### src/rtl/uart_rx_core_if.sv
// Receive-side handshake bundle between the UART receiver and the CPU register block.
// Latency: none (plain wires).
// Backpressure: the consumer drains each byte with a one-cycle rx_ack pulse.
interface uart_rx_core_if;
    logic [7:0] rx_data;
    logic       rx_avail;
    logic       rx_error;
    logic       rx_overrun;
    logic       rx_busy;
    logic       rx_ack;

    // Receiver side: produces the byte and status, observes the acknowledge.
    modport master (
        output rx_data,
        output rx_avail,
        output rx_error,
        output rx_overrun,
        output rx_busy,
        input  rx_ack
    );

    // Consumer side: reads the byte and status, returns the acknowledge.
    modport slave (
        input  rx_data,
        input  rx_avail,
        input  rx_error,
        input  rx_overrun,
        input  rx_busy,
        output rx_ack
    );
endinterface

### src/rtl/uart_rx_core.sv
// 8N1 UART receiver with 16x oversampling, avail/ack byte handshake, framing and overrun flags.
// Latency: rx_avail rises 2 sync + 16*9+9 tick-samples + 1 cycle after the start edge.
// Backpressure: none on the line; an unacknowledged byte is overwritten and rx_overrun is raised.
// Optional: define UART_RX_MAJORITY_EN for 2-of-3 majority voting over samples 7, 8 and 9.
module uart_rx_core #(
    parameter int freq_hz = 27000000,
    parameter int baud    = 115200
) (
    input  logic          clk,
    input  logic          reset,
    input  logic          uart_rxd,
    uart_rx_core_if.master rx
);

    localparam int OS_RAW = (freq_hz + baud * 8) / (baud * 16);
    localparam int OS_DIV = (OS_RAW < 1) ? 1 : OS_RAW;
    localparam int CW     = (OS_DIV > 1) ? $clog2(OS_DIV) : 1;
    localparam logic [CW-1:0] RELOAD = CW'(OS_DIV - 1);

    typedef enum logic [1:0] {IDLE, START, DATA, STOP} state_t;

    logic          sync1;
    logic          rxd_s;
    logic [CW-1:0] tick_cnt;
    logic          tick;

    state_t        state, state_n;
    logic [3:0]    sc, sc_n;
    logic [2:0]    bi, bi_n;
    logic [7:0]    shreg, shreg_n;
    logic          s8, s8_n;
    logic          bit_val;
    logic [7:0]    data_q, data_n;
    logic          avail_q, avail_n;
    logic          err_q, err_n;
    logic          ovr_q, ovr_n;
    logic          busy_q, busy_n;

`ifdef UART_RX_MAJORITY_EN
    logic          s7, s7_n;

    // 2-of-3 vote over samples 7, 8 and the live sample at 9.
    assign bit_val = (s7 & s8) | (s7 & rxd_s) | (s8 & rxd_s);
`else
    // Single mid-bit sample taken at 8, acted on at 9.
    assign bit_val = s8;
`endif

    // Two-flop synchroniser; everything downstream looks only at rxd_s.
    always_ff @(posedge clk) begin
        if (reset) begin
            sync1 <= 1'b1;
            rxd_s <= 1'b1;
        end else begin
            sync1 <= uart_rxd;
            rxd_s <= sync1;
        end
    end

    assign tick = (tick_cnt == '0);

    // Free-running oversample tick divider, never realigned to frames.
    always_ff @(posedge clk) begin
        if (reset) begin
            tick_cnt <= RELOAD;
        end else if (tick) begin
            tick_cnt <= RELOAD;
        end else begin
            tick_cnt <= tick_cnt - 1'b1;
        end
    end

    // Frame state and result registers.
    always_ff @(posedge clk) begin
        if (reset) begin
            state   <= IDLE;
            sc      <= 4'd0;
            bi      <= 3'd0;
            shreg   <= 8'h00;
            s8      <= 1'b1;
            data_q  <= 8'h00;
            avail_q <= 1'b0;
            err_q   <= 1'b0;
            ovr_q   <= 1'b0;
            busy_q  <= 1'b0;
`ifdef UART_RX_MAJORITY_EN
            s7      <= 1'b1;
`endif
        end else begin
            state   <= state_n;
            sc      <= sc_n;
            bi      <= bi_n;
            shreg   <= shreg_n;
            s8      <= s8_n;
            data_q  <= data_n;
            avail_q <= avail_n;
            err_q   <= err_n;
            ovr_q   <= ovr_n;
            busy_q  <= busy_n;
`ifdef UART_RX_MAJORITY_EN
            s7      <= s7_n;
`endif
        end
    end

    // Next-state, sampling and handshake; frame completion overrides a same-cycle ack.
    always_comb begin
        state_n = state;
        sc_n    = sc;
        bi_n    = bi;
        shreg_n = shreg;
        s8_n    = s8;
        data_n  = data_q;
        avail_n = avail_q;
        err_n   = err_q;
        ovr_n   = ovr_q;
`ifdef UART_RX_MAJORITY_EN
        s7_n    = s7;
`endif

        if (rx.rx_ack) begin
            avail_n = 1'b0;
            err_n   = 1'b0;
            ovr_n   = 1'b0;
        end

        if (tick) begin
            if (state != IDLE) begin
                sc_n = sc + 4'd1;
                if (sc == 4'd8) begin
                    s8_n = rxd_s;
                end
`ifdef UART_RX_MAJORITY_EN
                if (sc == 4'd7) begin
                    s7_n = rxd_s;
                end
`endif
            end

            case (state)
                IDLE: begin
                    if (!rxd_s) begin
                        state_n = START;
                        sc_n    = 4'd1;
                    end
                end
                START: begin
                    if (sc == 4'd9 && bit_val) begin
                        state_n = IDLE;
                    end else if (sc == 4'd15) begin
                        state_n = DATA;
                        bi_n    = 3'd0;
                    end
                end
                DATA: begin
                    if (sc == 4'd9) begin
                        shreg_n[bi] = bit_val;
                    end
                    if (sc == 4'd15) begin
                        if (bi == 3'd7) begin
                            state_n = STOP;
                        end else begin
                            bi_n = bi + 3'd1;
                        end
                    end
                end
                STOP: begin
                    if (sc == 4'd9) begin
                        state_n = IDLE;
                        if (bit_val) begin
                            data_n  = shreg;
                            avail_n = 1'b1;
                            ovr_n   = (ovr_q | avail_q) & ~rx.rx_ack;
                        end else begin
                            err_n = 1'b1;
                        end
                    end
                end
                default: state_n = IDLE;
            endcase
        end

        busy_n = (state_n != IDLE);
    end

    assign rx.rx_data    = data_q;
    assign rx.rx_avail   = avail_q;
    assign rx.rx_error   = err_q;
    assign rx.rx_overrun = ovr_q;
    assign rx.rx_busy    = busy_q;

endmodule
### src/flat_wrapper.sv
// flat-port wrapper written by rule: the top's interface ports become plain ports
module uart_rx_core_flat 
#(
    parameter int freq_hz = 27000000,
    parameter int baud    = 115200
)
  (clk, reset, uart_rxd, rx_rx_data, rx_rx_avail, rx_rx_error, rx_rx_overrun, rx_rx_busy, rx_rx_ack);
  uart_rx_core_if rx_i ();
  input  logic clk;
  input  logic reset;
  input  logic uart_rxd;
  output wire logic [$bits(rx_i.rx_data)-1:0] rx_rx_data;
  output wire logic [$bits(rx_i.rx_avail)-1:0] rx_rx_avail;
  output wire logic [$bits(rx_i.rx_error)-1:0] rx_rx_error;
  output wire logic [$bits(rx_i.rx_overrun)-1:0] rx_rx_overrun;
  output wire logic [$bits(rx_i.rx_busy)-1:0] rx_rx_busy;
  input wire logic [$bits(rx_i.rx_ack)-1:0] rx_rx_ack;
  assign rx_rx_data = rx_i.rx_data;
  assign rx_rx_avail = rx_i.rx_avail;
  assign rx_rx_error = rx_i.rx_error;
  assign rx_rx_overrun = rx_i.rx_overrun;
  assign rx_rx_busy = rx_i.rx_busy;
  assign rx_i.rx_ack = rx_rx_ack;
  uart_rx_core #(.freq_hz(freq_hz), .baud(baud)) u_core (.clk(clk), .reset(reset), .uart_rxd(uart_rxd), .rx(rx_i));
endmodule
### config.mk
export PLATFORM = asap7
export DESIGN_NAME = uart_rx_core_flat
export DESIGN_NICKNAME = d
export VERILOG_FILES = /design/src/rtl/uart_rx_core_if.sv /design/src/rtl/uart_rx_core.sv /design/src/flat_wrapper.sv
export SDC_FILE = /design/constraint.sdc
export NUM_CORES = 1
export LEC_CHECK = 0
export BUFFER_PORTS_ARGS = -buffer_cell BUFx4_ASAP7_75t_R
export CORE_MARGIN = 2
export CORE_UTILIZATION = 53
export CORNER = TC
export CTS_CLUSTER_SIZE = 14
export DETAILED_ROUTE_END_ITERATION = 8
export PLACE_DENSITY = 0.84
export SYNTH_ARGS = -nofsm -noshare
export SYNTH_HDL_FRONTEND = slang
export SYNTH_SLANG_ARGS = --single-unit
### constraint.sdc
# times in ps, capacitances in fF
create_clock -name clk -period 240 [get_ports clk]
set_input_delay 48 -clock clk [delete_from_list [all_inputs] [get_ports clk]]
set_output_delay 48 -clock clk [all_outputs]
set_load 5 [all_outputs]
==> results of run 1 <==
power breakdown:
| group | internal (W) | leakage, nW | total, W | switching (W) |
|---|---|---|---|---|
| logic | 0.00000870 | 23.8 | 0.0000169 | 0.00000822 |
| registers | 0.000179 | 7.88 | 0.000180 | 0.00000140 |
| clock network | 0.0000815 | 1.44 | 0.000143 | 0.0000618 |
kinds of logic (layout without fill, tap and decap cells):
logic type             after synthesis  count (layout)  synth area share, %
AO/OA/AOI/OAI                       40              40                 18.6
XOR/XNOR                             4               4                 2.54
AND/OR/NAND/NOR                     76              76                 28.3
buffers and inverters               34              78                 8.96
flip-flops                          36              36                 41.6
layer usage:
metal	up-vias	part of all wire [%]	GRT usage, %
M1	734	-	-
M2	966	37	10.3
M3	78	53	10.2
M4	12	8.2	1.69
M5	0	1.8	1.43
M6	0	0	0
M7	-	0	0
how the worst min path moves through the flow:
| stage | start | end | cells past startpoint |
|---|---|---|---|
| detailed placement | u_core.sync1 | u_core.rxd_s | 1 |
| CTS | reset | u_core.bi[1] | 2 |
| finish | reset | u_core.bi[1] | 2 |
| floorplan | reset | u_core.bi[1] | 1 |
| global route | reset | u_core.shreg[0] | 2 |
| global placement | u_core.sync1 | u_core.rxd_s | 1 |
metrics by stage:
step	total power, W	instance area [µm²]	setup TNS (ps)	util [%]
after CTS	0.000340	31.0	-4.36	70.2
after global placement	0.000204	29.5	-39.9	66.8
final	0.000340	31.0	-8.64	70.4
after global routing	0.000348	31.0	-64.9	70.4
after detailed placement	0.000204	29.5	-67.7	66.8
after floorplan	0.000199	25.2	-346	-
layout by cell type, fill, tap and decap left out, drive strengths merged:
master	count
XOR2	2
OR4	8
NOR2	7
AOI211	2
OR3	6
AND3	16
OA31	1
AOI21	5
BUF	53
AND2	5
AND4	3
OR2	2
OR5	1
INV	25
OA21	4
OA211	16
OAI21	6
AND5	1
DFFHQN	36
AO21	5
XNOR2	2
NAND3	2
AO32	1
NAND2	25
what timing repair did:
action | CTS | global route
endpoints found under the hold margin | 0 | 0
hold buffers | 0 | 0
pin swaps | 1 | 0
resized for setup | 6 | 2
setup buffers | 2 | 0
setup endpoints to repair | 11 | 14
gates cloned | 0 | 0
worst max-delay path, cell delays in order, from the launching register on:
cell,delay [ps]
DFFHQNx1,62
AND4x2,46
AND3x4,33
AND3x4,30
BUFx6f,18
AO21x1,18
AND3x1,24
registers in the layout, indices dropped and copies added (netlist names), 2 cells and up:
register,flops
u_core.sc,4
u_core.bi,3
u_core.rx.rx_data,8
u_core.tick_cnt,4
u_core.shreg,8
u_core.state,2
Yosys cell counts (5+ instances only):
cell and number:
AOI21x1 5, BUFx2 5, NAND2x1 25, AND2x2 5, OA211x2 16, NOR2x1 7, AND3x1 15, INVx1 24
OR4x1 8, OAI21x1 6, AO21x1 5, OR3x1 6, DFFHQNx1 36
cell type report:
type / count / area share (%)
multi-input cells: 120 / 40.8
repair buffers: 46 / 14.0
flip-flops and latches: 36 / 33.8
clock inverters: 1 / 0.235
inverters: 24 / 3.38
clock buffers: 7 / 3.24
well taps: 48 / 4.51
==> results.md, run 1 <==
* Crit path from: u_core.tick_cnt[2]
* Setup CP Type: flip-flop to flip-flop
* Filler Cell Count at 225
* Gr ovfl total at 0
* Worst slew pin tran at 72.4 ps
* Area of the multi-input gates at ~13 µm²
* Vias at 1790
* Final Hold Viols at 0
* I/O pin count at 16
* CTS clk-pin slew, worst paths at 35 ps
* Clock Latency Late Sink at around 53 ps
* CTS Buf Count at 5
* Clock root buffer: BUFx2
* Max Freq at 4100 MHz
* Hpwl dp at 351 µm
* Clock tree sinks at 36
* Clk buf depth at 2
* #FFs+latches synth at 36
* Syn Std Cell Area at between 20 and 30 µm²
* Status: finished, violations left
* Setup slack, reg-to-reg at -4 ps
* Routed wl M3 at 238 µm
* Yosys top cell by area: DFFHQNx1
* Finished Layout Cells at 282
* FF/Latch Area at 10.5 µm²
* Power per cell area at 11000 nW/µm²
* Leak at ~33 nW
* DRC errors left at 0
* M2 wire length at ~170 µm
* Nets at roughly 240
* Top cell type's share of synthesized area at about two fifths
* DIE HEIGHT at 10.9 µm
* Minimum clock period at around 240 ps
* Slew headroom at between 70% and 80%
* Slew Limit Fails at 0
* CTS tree: done
* DRT Pass-1 Iters at 4
* Asr flop ratio synth at 0%
* Die width at 10.9 µm
* Cell count of the worst reg-to-reg path at 6
* Post-route setup slack at -4.07 ps
* DR iter-0 viols at 63
* Ranking of synthesized cells by area: DFFHQNx1 (42%), NAND2x1 (8.7%), OA211x2 (7.4%), AND3x1 (5.2%), INVx1 (4.2%)
* Share of cells above drive strength 1 at between 30% and 40%
* Critical Path RT at 280 ps
* Startpoint types: flip-flop
* Final wirelength at 450 µm
* ANT nets after route at 0
* Core ar. at approximately 44 µm²
* Pre-CTS WS at -8.93 ps
* Number of diodes at 0
* Post-DR wirelength/cell at between 1.5 and 2 µm
* Max Cap Viol at 0
* Syn Nets at 194
* Sequential-to-total area share from yosys stat at a little over two fifths
* Routed vias/inst at between 6 and 7
* Fin crit share at 102%
* Gr usage total at 4.92%
* Placed cells at about 270
* Largest net degree at the start of global routing at 31
* Vias in the first global route at 1721
* Crit. End Element: flip-flop
* First-pass GRT wire length at just under 800 µm
* Row Count at 24
* Peak supply drop at between 2 and 2.5 mV
* Setup crit end: u_core.rx.rx_overrun
* Clk_skew at 5.00 ps
* Syn_area_per_cell at ~0.13 µm²
* RSZ-0062 raised after global routing: true
* DR WL M4 at approximately 37 µm
* Worst min-delay path class: input pin to flip-flop
* Post-synthesis cell type count at 27
* Area growth syn-to-layout at 23.1%
* Hold slack at about 9.5 ps
* Placer Congestion at 0.548
* Final count of negative-setup-slack endpoints at 4
* H-tree levels at 2
* I/O Buffers at 15
* Mapped Cells at 190
* Critical path peak fanout at 4
* Failing checks: setup timing
* YS warnings at 1
* Starting Density at roughly 57%
* Die area at ~120 µm²
* Prevailing post-synth register cell: DFFHQNx1
* R2R Path Start: u_core.tick_cnt[2]
* RR Endpoint: u_core.rx.rx_overrun
* Critical Path AT at approximately 280 ps
No activity file was read; power rests on OpenSTA's default activity.
==> run 2, diff against run 1 <==
--- a/config.mk
+++ b/config.mk
@@ -12,6 +12,7 @@
 export CTS_CLUSTER_SIZE = 14
 export DETAILED_ROUTE_END_ITERATION = 8
 export PLACE_DENSITY = 0.84
+export RECOVER_POWER = 100
 export SYNTH_ARGS = -nofsm -noshare
 export SYNTH_HDL_FRONTEND = slang
 export SYNTH_SLANG_ARGS = --single-unit
==> results.md, run 2 (synthesis gave the netlist of run 1 again) <==
* Most common cell after layout, fill and taps aside: DFFHQNx1
* Clk buf depth at 2
* Row Count at 24
* Placer Congestion at about 0.55
* Peak supply drop at roughly 2.4 mV
* DRT Pass-1 Iters at 4
* Worst min-delay path class: input pin to flip-flop
* ANT nets after route at 0
* Status: finished, violations left
* Largest net degree at the start of global routing at 31
* Hpwl dp at 351 µm
* Crit-path leading delay family: simple AND/OR/NAND/NOR gates
* Hold path endpoint: u_core.bi[1]
* Gr usage total at 4.92%
* Gate power share at approximately 4.8%
* Power per cell area at about 11000 nW/µm²
* Gr ovfl total at 0
* Hold_buf cts at 0
* Slew headroom at around two thirds
* Critical Path RT at between 200 and 300 ps
* Slowest-stage cell, CP: DFFHQNx1
* CP Buf/Inv Count at 1
* Area after DPL at roughly 29 µm²
* R2R Path Start: u_core.tick_cnt[2]
* RR Endpoint: u_core.rx.rx_overrun
* Number of diodes at 0
* Die area at ~120 µm²
* Vias at 1780
* RSZ-0062 raised after global routing: true
* Clk pwr share at between 40% and 50%
* Most frequent cells in the layout: DFFHQNx1 (36), BUFx3 (26), NAND2x1 (25), INVx1 (24), OA211x2 (16)
* Seq pwr share at a little over half
* Nets at roughly 240
* Critical Path AT at 284 ps
* Fin crit share at 102%
* CTS tree: done
* Cell count of the worst reg-to-reg path at 6
* I/O Buffers at 15
* Hold path startpoint: reset
* Critical path's most frequent cell: AND3x4
* DRC errors left at 0
* Critical path peak fanout at 4
* Hold path cells at 2
* Minimum clock period at 244 ps
* Clk_skew at 5.25 ps
* Setup slack, reg-to-reg at -4 ps
* Fin area at about 30 µm²
* Critical path, cell by cell: AND4x2 -> AND3x4 -> AND3x4 -> BUFx6f -> AO21x1 -> AND3x1
* Clock Latency Late Sink at 53 ps
* Crit-path max cell delay at just over 60 ps
* Clock root buffer: BUFx2
* Switch share at around a fifth
* Setup CP Type: flip-flop to flip-flop
* First-pass GRT wire length at between 700 and 800 µm
* Clock tree sinks at 36
* CTS Buf Count at 5
* Max Cap Viol at 0
* Final TNS setup at -10.8 ps
* Crit. End Element: flip-flop
* Slew Limit Fails at 0
* Die width at between 10 and 15 µm
* Pint at around 0.00027 W
* Final count of negative-setup-slack endpoints at 5
* Leak at 32.9 nW
* I/O pin count at 16
* Core ar. at about 44 µm²
* Vias in the first global route at between 1.5k and 2k
* CTS clk-pin slew, worst paths at ~35 ps
* Share of cells above drive strength 1 at 38.0%
* Failing checks: setup timing
* Post-route setup slack at -4.34 ps
* Routed vias/inst at between 6 and 7
* H-tree levels at 2
* DR iter-0 viols at 63
* Post-DR wirelength/cell at ~1.6 µm
* Final Hold Viols at 0
* DIE HEIGHT at approximately 11 µm
* Starting Density at a little under three fifths
* Area growth syn-to-layout at 22.7%
* Net Sw Power at about 0.000071 W
* Final wirelength at around 450 µm
* Max Freq at 4090 MHz
* Startpoint types: flip-flop
* Worst slew pin tran at 105 ps
==> run 2: routing by layer <==
| metal | up-vias | routed length [µm] | track usage [%] |
|---|---|---|---|
| M1 | 734 | - | - |
| M2 | 955 | 165 | 10.3 |
| M3 | 79 | 237 | 10.2 |
| M4 | 12 | 38 | 1.69 |
| M5 | 0 | 8 | 1.43 |
| M6 | 0 | 0 | 0 |
| M7 | - | 0 | 0 |
==> run 2: final cells by class <==
type / count / area [µm²]
fillers: 226 / 13.2
multi-input cells: 120 / 12.6
flip-flops and latches: 36 / 10.5
repair buffers: 46 / 4.32
well taps: 48 / 1.40
inverters: 24 / 1.05
clock buffers: 7 / 1.01
clock inverters: 1 / 0.0729
==> run 2: timing repair <==
item                                    CTS  global route
pin swaps                                 1             0
endpoints found under the setup margin   11            14
setup buffers                             2             0
resized for setup                         6             2
gates cloned                              0             0
==> run 2: worst max path at each step <==
stage	start	end	slack, ps	cells past startpoint
after global placement	u_core.tick_cnt[2]	u_core.rx.rx_overrun	-6	6
final	u_core.tick_cnt[2]	u_core.rx.rx_overrun	-4	6
after detailed placement	u_core.tick_cnt[2]	u_core.rx.rx_data[1]	-9	6
after floorplan	u_core.tick_cnt[0]	u_core.rx.rx_data[7]	-31	8
after global routing	u_core.tick_cnt[2]	u_core.shreg[0]	-11	5
after CTS	u_core.tick_cnt[2]	u_core.rx.rx_overrun	-3	6
==> run 2: metrics by stage <==
step / cells / setup slack, ps / utilization (%) / hold slack [ps] / total power, W
finish: 282 / -4.34 / 70.1 / 9.54 / 0.000340
global route: 282 / -10.7 / 70.1 / 6.56 / 0.000347
CTS: 282 / -2.52 / 70.2 / 9.94 / 0.000340
detailed placement: 272 / -8.93 / 66.8 / 46.4 / 0.000204
global placement: 272 / -5.72 / 66.8 / 46.1 / 0.000204
floorplan: 190 / -31.0 / - / 42.7 / 0.000199
==> run 2: power by group through the flow <==
stage | Clock, W | Combinational, W | Sequential (W)
after global placement | 0 | 0.0000158 | 0.000188
after floorplan | 0 | 0.00000976 | 0.000189
after CTS | 0.000143 | 0.0000167 | 0.000180
after detailed placement | 0 | 0.0000162 | 0.000188
after global routing | 0.000150 | 0.0000172 | 0.000180
final | 0.000143 | 0.0000164 | 0.000180
==> run 3, diff against run 2 <==
--- a/config.mk
+++ b/config.mk
@@ -11,6 +11,7 @@
 export CORNER = TC
 export CTS_CLUSTER_SIZE = 14
 export DETAILED_ROUTE_END_ITERATION = 8
+export MAX_ROUTING_LAYER = M5
 export PLACE_DENSITY = 0.84
 export RECOVER_POWER = 100
 export SYNTH_ARGS = -nofsm -noshare
==> results.md, run 3 (synthesis gave the netlist of run 1 again) <==
* Post-DR wirelength/cell at 1.60 µm
* Most common cell after layout, fill and taps aside: DFFHQNx1
* Clock root buffer: BUFx2
* Max Cap Viol at 0
* PnR Total Power at between 0.0003 and 0.0004 W
* DR iter-0 viols at 34
* Vias at between 1.5k and 2k
* Routed vias/inst at about 6.3
* Hpwl dp at between 300 and 400 µm
* Final wirelength at between 400 and 500 µm
* Startpoint types: flip-flop
* Slew headroom at about 77%
* Vias in the first global route at roughly 1.7k
* ANT nets after route at 0
* Gr ovfl total at 0
* Failing checks: setup timing
* I/O pin count at 16
* Gr usage total at roughly 6.4%
* Final count of negative-setup-slack endpoints at 2
* Finished Layout Cells at 282
* Cell count of the worst reg-to-reg path at 6
* First-pass GRT wire length at a little under 800 µm
* Placer Congestion at about 0.61
* Row Count at 24
* Final Hold Viols at 0
* CTS tree: done
* Crit. End Element: flip-flop
* Status: finished, violations left
* Clk buf depth at 2
* Die width at approximately 11 µm
* Power per cell area at ~11000 nW/µm²
* Area of the multi-input gates at about 13 µm²
* Critical Path RT at 280 ps
* RSZ-0062 raised after global routing: true
* Slew Limit Fails at 0
* Placed cells at 272
* Number of diodes at 0
* Hold slack at about 10 ps
* Core ar. at 44.1 µm²
* Minimum clock period at roughly 240 ps
* DRC errors left at 0
* CTS clk-pin slew, worst paths at between 30 and 40 ps
* Pre-CTS WS at -9.16 ps
* Leak at ~33 nW
* H-tree levels at 2
* Worst min-delay path class: input pin to flip-flop
* Critical path peak fanout at 4
* Die area at 119 µm²
* Clk_skew at about 5.2 ps
* Setup CP Type: flip-flop to flip-flop
* Area growth syn-to-layout at 23.9%
* Hold path cells at 2
* Max Freq at around 4200 MHz
* CTS Buf Count at 5
* Nets at roughly 240
* Starting Density at between 50% and 60%
* Filler Cell Count at 220
* FF/Latch Area at ~10 µm²
* Share of cells above drive strength 1 at about two fifths
* Worst slew pin tran at about 73 ps
* Clock Latency Late Sink at roughly 54 ps
* I/O Buffers at 15
* Clock tree sinks at 36
* Peak supply drop at around 2.5 mV
* Largest net degree at the start of global routing at 31
* Most frequent cells in the layout: DFFHQNx1 (36), BUFx3 (28), INVx1 (24), NAND2x1 (24), OA211x2 (16)
* Post-route setup slack at -0.780 ps
* Critical Path AT at between 200 and 300 ps
* DRT Pass-1 Iters at 2
* Hold_buf cts at 0
* Fin crit share at 100%
* DIE HEIGHT at ~11 µm
==> run 3: cell count changes in the layout (fill, tap and decap cells not counted) <==
cell	previous run	this run
AND3x2	0	1
AND3x1	14	13
BUFx6f	2	3
NAND3x1	2	1
NAND2x2	0	1
BUFx2	8	5
NAND2x1	25	24
NAND3x2	0	1
BUFx3	26	28
==> run 3: metal layers <==
metal  share of wire, %  global-route usage [%]  wire length, µm
M5                  1.3                    1.13                6
M2                   39                    9.98              176
M6                    0                       -                0
M7                    0                       -                0
M3                   52                    10.3              233
M4                  7.8                    2.16               35
==> run 3: where the power goes <==
| part | leakage (nW) | switching [W] | internal (W) |
|---|---|---|---|
| Combinational | 24.1 | 0.00000813 | 0.00000846 |
| Clock | 1.44 | 0.0000620 | 0.0000815 |
| Sequential | 7.88 | 0.00000140 | 0.000179 |
==> run 3: layout make-up <==
cell class | count | area share (%)
Timing Repair Buffer | 46 | 14.1
Sequential cell | 36 | 33.6
Tap cell | 48 | 4.48
Inverter | 24 | 3.36
Clock buffer | 7 | 3.22
Clock inverter | 1 | 0.233
Multi-Input combinational cell | 120 | 40.9
==> run 3: through the flow <==
step / setup TNS, ps / util [%] / cell area (µm²)
after floorplan: -346 / - / 25.2
after global placement: -40.2 / 66.8 / 29.5
after detailed placement: -71.5 / 66.8 / 29.5
after CTS: 0 / 70.5 / 31.1
final: -0.880 / 70.8 / 31.2
after global routing: -28.5 / 70.8 / 31.2
==> run 3: final timing paths <==
| path | end | slack [ps] | start |
|---|---|---|---|
| worst min-delay path | u_core.shreg[0] | 10 | reset |
| worst min register to register | u_core.rxd_s | 45 | u_core.sync1 |
| worst max-delay path | u_core.rx.rx_overrun | -0.8 | u_core.tick_cnt[2] |
| worst max register to register | u_core.rx.rx_overrun | -0.8 | u_core.tick_cnt[2] |
==> run 3: timing repair <==
item	in CTS	in global routing
gates resized for setup	7	4
gates cloned	0	0
setup endpoints to repair	13	14
pin swaps	1	1
setup buffers	2	0
==> run 3: critical path: stages, from the launching register on <==
cell and delay [ps]:
DFFHQNx1 61, AND4x2 45, AND3x4 32, AND3x4 30, BUFx6f 18, AO21x1 18
AND3x1 24
